<file path="src/rtl/rom_loader_pkg.sv">
// Shared widths, polarities and helpers for the boot-time ROM loader.
package rom_loader_pkg;

    localparam logic        RST_ENABLE    = 1'b1;
    localparam logic        WRITE_ENABLE  = 1'b1;
    localparam logic        WRITE_DISABLE = 1'b0;
    localparam logic [31:0] ZERO_WORD     = 32'h0000_0000;
    localparam int          MEM_ADDR_W    = 32;
    localparam int          MEM_W         = 32;
    localparam int          LOADER_LEN_W  = 32;
    localparam int          ROM_NUM       = 4096;

    // Byte address of word `idx` in a word-aligned region starting at `base`.
    function automatic logic [MEM_ADDR_W-1:0] word_addr(
        input logic [MEM_ADDR_W-1:0]   base,
        input logic [LOADER_LEN_W-1:0] idx
    );
        return base + {idx[MEM_ADDR_W-3:0], 2'b00};
    endfunction

endpackage

</file>
<file path="src/rtl/rom_loader_byte_pack.sv">
// Four-byte little-endian pack register: byte k of a word lands in bits [8k+7:8k].
module loader_byte_pack
    import rom_loader_pkg::*;
(
    input  logic             clk,
    input  logic             rst,
    input  logic             clear,
    input  logic             load,
    input  logic [7:0]       byte_in,
    output logic [MEM_W-1:0] word_next,
    output logic             word_full
);

    logic [1:0]       idx;
    logic [MEM_W-1:0] word_q;

    always_ff @(posedge clk) begin
        if (rst == RST_ENABLE || clear) begin
            idx    <= 2'd0;
            word_q <= ZERO_WORD;
        end else if (load) begin
            idx    <= idx + 2'd1;
            word_q <= word_next;
        end
    end

    // word_next already contains the byte being transferred, so the owner can
    // capture the complete word on the same edge as the fourth byte.
    always_comb begin
        word_next = word_q;
        word_next[8*idx +: 8] = byte_in;
        word_full = load && (idx == 2'd3);
    end

endmodule

</file>
<file path="src/rtl/rom_loader.sv">
// Boot loader: packs a host byte stream into words and writes them to the instruction ROM.
module rom_loader
    import rom_loader_pkg::*;
#(
    parameter logic [MEM_ADDR_W-1:0] BASE_ADDR = 32'h0000_0000,
    parameter int                    ROM_WORDS = ROM_NUM
)(
    input  logic                    clk,
    input  logic                    rst,
    input  logic                    start_i,
    input  logic [LOADER_LEN_W-1:0] len_i,
    input  logic                    byte_valid_i,
    input  logic [7:0]              byte_i,
    output logic                    byte_ready_o,
    output logic                    we_o,
    output logic [MEM_ADDR_W-1:0]   addr_o,
    output logic [MEM_W-1:0]        data_o,
    output logic                    busy_o,
    output logic                    done_o,
    output logic                    err_o
);

    typedef enum logic [1:0] {
        IDLE    = 2'd0,
        COLLECT = 2'd1,
        WRITE   = 2'd2,
        DONE    = 2'd3
    } state_t;

    state_t                  state;
    state_t                  state_next;
    logic [LOADER_LEN_W-1:0] len_q;
    logic [LOADER_LEN_W-1:0] count_q;
    logic                    len_err;
    logic                    start_ok;
    logic                    xfer;
    logic                    word_full;
    logic [MEM_W-1:0]        word_next;

    assign len_err  = len_i > LOADER_LEN_W'(ROM_WORDS);
    assign start_ok = (state == IDLE) && start_i && !len_err;
    assign xfer     = (state == COLLECT) && byte_valid_i;

    loader_byte_pack u_pack (
        .clk       (clk),
        .rst       (rst),
        .clear     (start_ok),
        .load      (xfer),
        .byte_in   (byte_i),
        .word_next (word_next),
        .word_full (word_full)
    );

    always_comb begin
        state_next = state;
        case (state)
            IDLE: begin
                if (start_ok) begin
                    state_next = (len_i == '0) ? DONE : COLLECT;
                end
            end
            COLLECT: begin
                if (word_full) begin
                    state_next = WRITE;
                end
            end
            WRITE: begin
                state_next = (count_q + 1'b1 == len_q) ? DONE : COLLECT;
            end
            DONE: begin
                state_next = IDLE;
            end
            default: begin
                state_next = IDLE;
            end
        endcase
    end

    // Address and data are captured with the fourth byte so they are stable
    // throughout the WRITE cycle and keep the last write's values afterwards.
    always_ff @(posedge clk) begin
        if (rst == RST_ENABLE) begin
            state   <= IDLE;
            len_q   <= '0;
            count_q <= '0;
            addr_o  <= ZERO_WORD;
            data_o  <= ZERO_WORD;
            err_o   <= 1'b0;
        end else begin
            state <= state_next;
            if (start_ok) begin
                len_q   <= len_i;
                count_q <= '0;
                err_o   <= 1'b0;
            end else if (state == IDLE && start_i) begin
                err_o <= 1'b1;
            end
            if (word_full) begin
                addr_o <= word_addr(BASE_ADDR, count_q);
                data_o <= word_next;
            end
            if (state == WRITE) begin
                count_q <= count_q + 1'b1;
            end
        end
    end

    assign byte_ready_o = (state == COLLECT);
    assign we_o         = (state == WRITE) ? WRITE_ENABLE : WRITE_DISABLE;
    assign busy_o       = (state == COLLECT) || (state == WRITE);
    assign done_o       = (state == DONE);

endmodule
</file>
<file path="config.mk">
export PLATFORM = ihp-sg13g2
export DESIGN_NAME = rom_loader
export DESIGN_NICKNAME = d
export VERILOG_FILES = /design/src/rtl/rom_loader_pkg.sv /design/src/rtl/rom_loader_byte_pack.sv /design/src/rtl/rom_loader.sv
export SDC_FILE = /design/constraint.sdc
export NUM_CORES = 1
export LEC_CHECK = 0
export BUFFER_PORTS_ARGS = -buffer_cell sg13g2_buf_2
export CORE_AREA = 18 18 191 194
export CTS_CLUSTER_DIAMETER = 50
export DETAILED_ROUTE_END_ITERATION = 10
export DIE_AREA = 0 0 209 212
export HOLD_SLACK_MARGIN = 0.08
export MAX_ROUTING_LAYER = Metal4
export PLACE_DENSITY = 0.77
export SLEW_MARGIN = 10
export SYNTH_ARGS = -nofsm -noshare
export SYNTH_HDL_FRONTEND = slang
export SYNTH_SLANG_ARGS = --single-unit
export TNS_END_PERCENT = 50
</file>
<file path="constraint.sdc">
create_clock -name clk -period 1.86 [get_ports clk]
set_input_delay 0.186 -clock clk [delete_from_list [all_inputs] [get_ports clk]]
set_output_delay 0.186 -clock clk [all_outputs]
set_load 0.02 [all_outputs]
</file>
Word level (Yosys, flattened, before mapping)
Index checks and enable logic that the tools add are counted.
{"block": "totals", "memories": 0, "out_inout_bits": 69, "latchBits": 0, "rom_bits": 0, "ramBits": 0, "word_cells": 42, "in_bits": 44, "reg_bits": 163}
{"block": "classes", "reduce_logical": 12, "eq_ne": 7, "div": 0, "n_mul": 0, "n_shift": 2, "magnitude_cmp": 1, "n_bitwise": 0, "mux": 9, "add_sub_neg": 3}
{"op": "32-bit two-way mux", "count": 2}
{"op": "5-bit negator with 34-bit output", "count": 1}
{"op": "8-bit by 34-bit variable shift with 32-bit output, first input constant", "count": 1}
{"op": "8-bit by 34-bit indexed part select with 32-bit output", "count": 1}
{"op": "32-bit by 1-bit adder with 32-bit output, second input constant", "count": 1}
{"op": "32-bit bitwise mux", "count": 1}
{"op": "32-bit equality test", "count": 1}
{"op": "32-bit by 13-bit greater-than comparator with 1-bit output, second input constant", "count": 1}
{"op": "32-bit logical NOT", "count": 1}
{"op": "2-bit two-way mux", "count": 4}
{"op": "2-bit one-hot mux with 4 select lines", "count": 1}
{"op": "2-bit equality test, second input constant", "count": 3}
{"op": "1-bit logical AND", "count": 4}
{"op": "2-bit by 1-bit inequality test with 1-bit output, second input constant", "count": 2}
{"op": "2-bit by 1-bit adder with 2-bit output, second input constant", "count": 1}
{"op": "2-bit by 1-bit equality test with 1-bit output, second input constant", "count": 1}
{"op": "2-bit logical NOT", "count": 1}
{"op": "1-bit logical OR", "count": 2}
{"op": "2-bit AND reduction", "count": 1}
{"op": "2-bit nonzero test", "count": 1}
{"op": "2-bit OR reduction", "count": 1}
{"op": "1-bit logical NOT", "count": 1}
{"op": "1-bit two-way mux", "count": 1}

Logic depth before layout (Yosys ltp)
Gate-level depths: netlist of the first run.
{"block": "logic_depth", "ltp_word": 5, "depth_mapped": 11, "mapped_depth_nobuf": 9}

Modules after synthesis
A second synthesis of the first run with hierarchy kept.
{"block": "hier_totals", "cells_unflattened": 1002, "hier_area_um2": 16452.7}
{"module": "rom_loader", "instances": 1, "area_each_um2": 13057.9, "cells_per_inst": 824, "seq_area_each_um2": 6319.6}
{"module": "loader_byte_pack", "instances": 1, "area_each_um2": 3394.7, "cells_per_inst": 178, "seq_area_each_um2": 1665.6}

Least setup slack after synthesis of the first run
Ideal clock, no wire load.
{"block": "synth_path", "path_kind": "register to register", "from": "register count_q[6]", "to": "register state[1]", "path_slack_ps": 352, "arrival_ps": 1381, "setup_time_ps": 128, "required_time_ps": 1732, "synth_period_minus_slack_ps": 1508, "path_buffers": 4, "path_stages_with_launch": 12, "path_cell_list": "dfrbpq_1 buf_8 nand3_1 buf_4 nor4_2 buf_8 buf_4 nand3_1 and4_1 nor4_1 nand4_1 o21ai_1"}
{"block": "synth_via", "elab_chain_len": 4}
{"element": "start: declaration", "line": "rom_loader.sv:33", "source": "logic [LOADER_LEN_W-1:0] count_q;"}
{"element": "start signal: assignment", "line": "rom_loader.sv:103", "source": "count_q <= count_q + 1'b1;"}
{"element": "32-bit by 1-bit adder with 32-bit output", "line": "rom_loader.sv:68", "source": "state_next = (count_q + 1'b1 == len_q) ? DONE : COLLECT;"}
{"element": "32-bit equality test", "line": "rom_loader.sv:68"}
{"element": "2-bit two-way mux", "line": "rom_loader.sv:68"}
{"element": "2-bit one-hot mux with 4 select lines", "line": "rom_loader.sv:56", "source": "case (state)"}
{"element": "end signal: assignment", "line": "rom_loader.sv:90", "source": "state <= state_next;"}
{"element": "end: declaration", "line": "rom_loader.sv:30", "source": "state_t state;"}
No other way between the ends.
A chain may end at the register's enable or synchronous reset.

Worst setup path in the final report of the first run
{"block": "layout_path", "from": "register count_q[19]", "to": "register state[1]"}
The elaborated chain is that of the path after synthesis.

==> results_dict.tcl, run 1 <==
set metrics [dict create \
    tns_ps 0 \
    hold_end "u_pack.idx[0]" \
    antenna_found_initial 0 \
    syn_inst 956 \
    cp_cell_sequence "nand4_1 -> buf_4 -> nor4_2 -> nand4_1 -> buf_2 -> mux4_1 -> a22oi_1 -> or3_1 -> o21ai_1" \
    drv_cap 0 \
    violations "fanout limit" \
    core_area_mm2 0.0300 \
    cts_max_path_buffers 3 \
    reg2reg_from "count_q[19]" \
    ios 113 \
    crit_fanout 8 \
    taps 0 \
    diodes 0 \
    wl_metal4_um 910 \
    metal2Wirelength_mm 16.3 \
    criticalPathCategory "reg -> reg" \
    syn_avg_cell_area_um2 15.7 \
    place_area_mm2 0.0173 \
    rsz0062_at_grt "false" \
    gr-usage-metal3 0.165 \
    busiest_layer "Metal2" \
    critical_path.startpoint_type "flop" \
    worst_r2r_path_depth 9 \
    ys.flop_type "dfrbpq_1" \
    antenna_left 0 \
    synth.cell_area_mm2 0.0150 \
    power_mw 8.35 \
    final_common_cell "nand2_1" \
    finalClockSkew_ps 8.61 \
    firstDrtPassIters 5 \
    wl_mm 32.6 \
    worstPathArrival_ps 1980 \
    wl_metal3_mm 15.4 \
    cts_tree "done" \
    grtUsagemetal4 0.00151 \
    grt_max_degree 17 \
    final_cell_area_mm2 0.0193 \
    clk_pin_slew_ps 30 \
    seq_area_frac_synth 0.505 \
    final_util 0.643 \
    die_y_um 212 \
    r2r-end "state[1]" \
    period_minus_slack_ps 1740 \
    finalCritPeriodShare 0.937 \
    cts_buffers 49 \
    wire_per_inst_um 24.5 \
    gr-usage-metal2 0.236 \
    most-common-layout-cells "nand2_1, tiehi, dfrbpq_1" \
    synth.distinct_cells 34 \
    max_freq_mhz 574 \
    min_from "byte_valid_i" \
    hold_path.class "in -> reg" \
    min_path_cells 4 \
    vdd_ir_drop_max_mv 7.35 \
    maxSlewHeadroom 0.809 \
    p_per_area_mw_per_mm2 434 \
    max_stage_delay_ps 240 \
    track_usage 0.137 \
    start_util 0.502 \
    portBuffers 110 \
    drt_iter0_drc 370 \
    htreeDepth 5 \
    hpwl_mm 25.2 \
    grt_pass1_vias 7827 \
    critPathRequiredTime_ps 2100 \
    nets 1373 \
    num_vias 7567 \
    drv_slew 0 \
    hold_viol_final 0 \
    layout-drive-gt1-share 0.144 \
    synth_seq_cells 155 \
    drv_fanout 1 \
    cpMaxStageDelayCell "nand4_1" \
    crit_top_cell "nand4_1" \
    worst_pin_slew_ps 479 \
    cts-root-buf "buf_8" \
    viasPerCell 5.68 \
    setup_viol 0 \
    insertion_delay_ps 370 \
    grt_pass1_wl_mm 51.4 \
    place_congestion 0.739 \
    rrSetupSlack_ps 120 \
    area_growth_pct 28.1 \
    ys_warn_count 1 \
    outcome "finished with violations" \
    grt-ovfl-total 0 \
    drc 0 \
    die_w_um 209 \
    num_rows 46 \
    die-area_mm2 0.0443 \
    clock_sinks 155 \
    p_leak_nw 782 \
    end_kind "flop" \
]
[registers in the layout (all words and copies together), names as in the netlist]
signal,count
count_q,32
data_o,32
len_q,32
addr_o,30
u_pack.word_q,24
state,2
u_pack.idx,2
err_o,1
[kinds of logic after synthesis]
group                  after synthesis  synth area share
AND/OR/NAND/NOR                    441             0.259
AO/OA/AOI/OAI                      202             0.126
flip-flops                         155             0.505
buffers and inverters              117            0.0678
XOR/XNOR                            27            0.0261
multiplexers                        12            0.0158
other                                2          0.000965
[cell type report]
class	instances	area [um^2]
inverter	20	109
clock inverter	5	27.2
multi-input combinational	682	6430
sequential	155	7600
timing repair buffer	264	2460
clock buffer	49	1500
tie	157	1140
fill	1500	10700
[Yosys cell counts, types with 19 or more instances]
master	instances	share of area
nand2_1	207	0.10
dfrbpq_1	155	0.50
a21oi_1	147	0.089
buf_1	58	0.028
nor2_1	41	0.020
o21ai_1	39	0.024
and2_1	32	0.019
buf_2	24	0.014
nand3_1	24	0.014
nand4_1	23	0.017
inv_1	20	0.0072
nand2b_1	19	0.011
nor3_1	19	0.011
[critical path: cells and delay by family, from the launching register on]
| family | cells | cell delay (ps) |
|---|---|---|
| mux | 1 | 200 |
| compound gates | 2 | 170 |
| flops | 1 | 220 |
| simple gates | 4 | 750 |
| buf+inv | 2 | 270 |
[metrics by stage]
step / std cells / hold slack, ps / setup slack (ps)
6_report: 1332 / 124 / 117
5_1_grt: 1332 / 119 / 12.4
4_1_cts: 1331 / 97.9 / 15.5
3_5_place_dp: 1255 / 280 / 35.4
3_3_place_gp: 1254 / 277 / 80.3
2_1_floorplan: 1111 / 263 / 352
[layer usage]
layer / share of wire / vias to the layer above
Metal1: - / 3961
Metal2: 0.50 / 3414
Metal3: 0.47 / 192
Metal4: 0.028 / 0
Metal5: 0 / -
[timing repair]
action	4_1_cts	5_1_grt
resized for setup	0	7
hold buffers	22	0
setup buffers	0	1
hold endpoints to repair	48	0
setup endpoints to repair	0	1
[how the worst max path moves through the flow]
stage,from,end,slack [ps],cells past startpoint
after floorplan,count_q[6],state[1],350,11
after global placement,count_q[15],state[1],80,9
after detailed placement,count_q[14],state[1],40,8
after CTS,count_q[14],state[1],20,8
after global routing,count_q[20],state[1],10,9
final,count_q[19],state[1],120,9
[power by group]
group / internal [mW] / switching, mW / total [mW]
sequential: 4.52 / 0.000464 / 4.52
combinational: 0.0578 / 0.0998 / 0.158
clock: 2.56 / 1.12 / 3.68
total: 7.13 / 1.22 / 8.35
Power figures use the tool's default switching activity.
==> run 2, diff against run 1 <==
Settings changed: PLACE_DENSITY 0.77 to 0.8.
Clock period 1.86 ns to 1.6 ns, I/O delays scaled along.
==> results_dict.tcl, run 2 (same netlist as run 1, synthesis figures left out) <==
set metrics [dict create \
    outcome "finished with violations" \
    violations "fanout limit, setup timing" \
    area_growth_pct 31.6 \
    num_vias 7782 \
    critical_path.startpoint_type "flop" \
    diodes 0 \
    top_regs "count_q x32, data_o x32, len_q x32" \
    p_per_area_mw_per_mm2 491 \
    setup_viol 1 \
    drt_iter0_drc 537 \
    nets 1423 \
    final_cell_area_mm2 0.0198 \
    drc 0 \
    most-common-layout-cells "nand2_1, tiehi, dfrbpq_1" \
    maxSlewHeadroom 0.840 \
    worstPathArrival_ps 1950 \
    grt_pass1_wl_mm 51.3 \
    drv_cap 0 \
    antenna_found_initial 0 \
    die_w_um 209 \
    p_leak_nw 754 \
    antenna_left 0 \
    place_congestion 0.759 \
    period_minus_slack_ps 1710 \
    num_rows 46 \
    drv_fanout 1 \
    critPathRequiredTime_ps 1840 \
    criticalPathCategory "reg -> reg" \
    dp.cells 1278 \
    rsz0062_at_grt "true" \
    wl_mm 32.7 \
    p_clk_frac 0.440 \
    hold_path.class "in -> reg" \
    worst_pin_slew_ps 402 \
    grt_max_degree 17 \
    die_y_um 212 \
    power.net_switching_mw 1.42 \
    start_util 0.502 \
    cts_tree "done" \
    grt_pass1_vias 7937 \
    ios 113 \
    grt-ovfl-total 0 \
    clk_pin_slew_ps 30 \
    combPwrFrac 0.020 \
    insertion_delay_ps 390 \
    clock_sinks 155 \
    track_usage 0.136 \
    crit_fanout 6 \
    portBuffers 110 \
    final_util 0.660 \
    viasPerCell 5.63 \
    finalWorstSetupSlack_ps -113 \
    vdd_ir_drop_max_mv 9.42 \
    finalCritPeriodShare 1.07 \
    core_area_mm2 0.0300 \
    pwr-share-seq 0.540 \
    drv_slew 0 \
    firstDrtPassIters 5 \
    tns_ps -113 \
    die-area_mm2 0.0443 \
    cts-root-buf "buf_8" \
    wire_per_inst_um 23.7 \
    htreeDepth 5 \
    finalClockSkew_ps 25.7 \
    layout-drive-gt1-share 0.163 \
    intPower_mw 8.30 \
    dpl_worst_slack_ps -96.1 \
    cts_buffers 49 \
    switching_share 0.146 \
    place_area_mm2 0.0176 \
    cts_max_path_buffers 3 \
    hold_viol_final 0 \
    stdcell_count 1382 \
    hpwl_mm 24.8 \
    max_freq_mhz 584 \
    final_common_cell "nand2_1" \
    end_kind "flop" \
    taps 0 \
]
==> run 2: path summary, 6_finish.rpt <==
check,end,slack (ps),cells past startpoint,startpoint
worst max register to register,state[1],-110,10,count_q[11]
worst min register to register,len_q[31],280,1,len_q[31]
worst min-delay path,u_pack.idx[0],180,4,byte_valid_i
worst max-delay path,state[1],-110,10,count_q[11]
==> run 2: through the flow <==
| stage | hold slack, ps | total power, mW |
|---|---|---|
| floorplan | 262 | 5.37 |
| global placement | 273 | 5.44 |
| detailed placement | 278 | 5.45 |
| CTS | 117 | 9.75 |
| global route | 142 | 9.96 |
| finish | 178 | 9.72 |
==> run 2: area by class of cell <==
class / instances / area [um^2]
Multi-Input combinational cell: 682 / 6470
Timing Repair Buffer: 314 / 2940
Clock inverter: 5 / 27.2
Inverter: 20 / 109
Clock buffer: 49 / 1500
Tie cell: 157 / 1140
Fill cell: 1489 / 10200
Sequential cell: 155 / 7600
==> run 2: routing by layer <==
layer / routed length, um / share of wire / GRT usage
Metal5: 0 / 0 / -
Metal4: 1350 / 0.041 / 0.00312
Metal3: 14700 / 0.45 / 0.157
Metal2: 16600 / 0.51 / 0.242
==> run 2: power groups by stage <==
stage               logic, mW  registers [mW]  clock network [mW]
floorplan              0.0724            5.30                   0
global placement        0.149            5.30                   0
detailed placement      0.151            5.30                   0
CTS                     0.186            5.25                4.31
global route            0.216            5.25                4.49
finish                  0.194            5.25                4.28
==> run 2: critical path, stage by stage (launching register included) <==
cell	delay, ps
dfrbpq_2	190
nand4_1	110
buf_2	120
buf_8	90
buf_1	70
nor4_2	190
nand4_1	180
and4_1	160
nor4_2	160
nand4_1	180
o21ai_1	110
==> run 2: timing repair <==
item	CTS	global route
pin swaps	15	16
gates resized for setup	12	17
endpoints found under the hold margin	46	0
setup endpoints to repair	1	32
setup buffers	19	8
hold buffers	23	0
==> run 3, diff against run 2 <==
Settings changed: CORE_AREA 18 18 191 194 to 18 18 190 193, DIE_AREA 0 0 209 212 to 0 0 208 211, PLACE_DENSITY 0.8 to 0.81, SKIP_CTS_REPAIR_TIMING set to 1.
==> results_dict.tcl, run 3 (same netlist as run 1, synthesis figures left out) <==
set metrics [dict create \
    outcome "finished with violations" \
    violations "fanout limit, setup timing" \
    die_y_um 211 \
    wl_metal4_mm 1.17 \
    max_stage_delay_ps 210 \
    area_growth_pct 30.1 \
    num_rows 46 \
    drc 0 \
    worst_r2r_path_depth 9 \
    rsz0062_at_grt "true" \
    wl_mm 32.2 \
    multiInputGateArea_mm2 0.00645 \
    cpMaxStageDelayCell "nand4_1" \
    hold_path.class "in -> reg" \
    crit_fanout 6 \
    layout-drive-gt1-share 0.158 \
    stdcell_count 1363 \
    clk_pin_slew_ps 30 \
    final_common_cell "nand2_1" \
    antenna_left 0 \
    worstPathArrival_ps 2020 \
    path_delay_family "simple AND/OR/NAND/NOR gates" \
    diodes 0 \
    die_w_um 208 \
    fill_cells 1475 \
    metal2Wirelength_mm 16.1 \
    nets 1404 \
    dpl_worst_slack_ps -224 \
    seq_area_mm2 0.00760 \
    core_area_mm2 0.0298 \
    wl_metal3_mm 14.9 \
    hold_viol_final 0 \
    num_vias 7729 \
    criticalPathCategory "reg -> reg" \
    end_kind "flop" \
    drv_cap 0 \
    start_util 0.505 \
    grt_pass1_wl_mm 49.4 \
    critPathRequiredTime_ps 1820 \
    portBuffers 110 \
    ios 113 \
    grt-ovfl-total 0 \
    cp.depth 9 \
    cts_max_path_buffers 3 \
    place_congestion 0.727 \
    viasPerCell 5.67 \
    die-area_mm2 0.0439 \
    most-common-layout-cells "nand2_1, tiehi, dfrbpq_1" \
    place_area_mm2 0.0174 \
    drt_iter0_drc 495 \
    path_buf_inv 2 \
    antenna_found_initial 0 \
    track_usage 0.132 \
    top_regs "count_q x32, data_o x32, len_q x32" \
    critical_path.startpoint_type "flop" \
    cts_tree "done" \
    cts_buffers 49 \
    drv_slew 0 \
    worst_pin_slew_ps 367 \
    maxSlewHeadroom 0.854 \
    hpwl_mm 24.3 \
    period_minus_slack_ps 1790 \
    drv_fanout 1 \
    finalCritPeriodShare 1.12 \
    vdd_ir_drop_max_mv 8.88 \
    final_util 0.656 \
    tns_ps -195 \
    dp.cells 1273 \
    finalClockSkew_ps 5.97 \
    finalWorstSetupSlack_ps -195 \
    min_path_cells 5 \
    grt_pass1_vias 7706 \
    max_freq_mhz 557 \
    cp_cell_sequence "buf_1 -> buf_2 -> nand4_1 -> nor4_2 -> o21ai_1 -> a221oi_1 -> and4_1 -> nand4_1 -> o21ai_1" \
    insertion_delay_ps 370 \
    grt_max_degree 17 \
    firstDrtPassIters 5 \
    p_leak_nw 755 \
    clock_sinks 155 \
    p_per_area_mw_per_mm2 497 \
    taps 0 \
    final_cell_area_mm2 0.0196 \
    wire_per_inst_um 23.7 \
    htreeDepth 5 \
    cts-root-buf "buf_8" \
    setup_viol 1 \
]
## run 3: cell count changes in the layout (fill, tap and decap cells not counted), moves of 2 or more
cell	change
dfrbpq_1	+2
buf_8	-2
dfrbpq_2	-2
buf_4	-3
dlygate4sd3_1	-2
buf_1	-13
## run 3: path summary, 6_finish.rpt
kind / start / to / slack (ps)
setup reg to reg: count_q[4] / state[1] / -190
hold reg to reg: len_q[31] / len_q[31] / 280
hold / removal: start_i / err_o / 90
setup / recovery: count_q[4] / state[1] / -190
## run 3: metrics by stage
step	hold slack [ps]	power [mW]
final	85.7	9.72
after global routing	98.2	9.96
after CTS	-35.8	9.71
after detailed placement	275	5.44
after global placement	272	5.43
after floorplan	262	5.37
## run 3: worst min-delay path: cells and delay by family
| kind | cells | cell delay, ps |
|---|---|---|
| and+or+nand+nor | 1 | 50 |
| buffers and inverters | 3 | 120 |
| AOI/OAI and AO/OA | 1 | 90 |
## run 3: power by group
group	switching [mW]	internal (mW)	total [mW]
clock network	1.32	2.97	4.29
logic	0.114	0.0695	0.184
registers	0.000523	5.25	5.25
total	1.43	8.29	9.72
## run 3: final cells by class
| type | count | area share |
|---|---|---|
| sequential | 155 | 0.389 |
| multi-input combinational | 682 | 0.330 |
| timing repair buffer | 295 | 0.140 |
| clock buffer | 49 | 0.0769 |
| tie | 157 | 0.0583 |
| inverter | 20 | 0.00557 |
| clock inverter | 5 | 0.00139 |
## run 3: layer usage
metal / share of wire / global-route usage
Metal5: 0 / -
Metal4: 0.036 / 0.000397
Metal2: 0.50 / 0.224
Metal3: 0.46 / 0.163
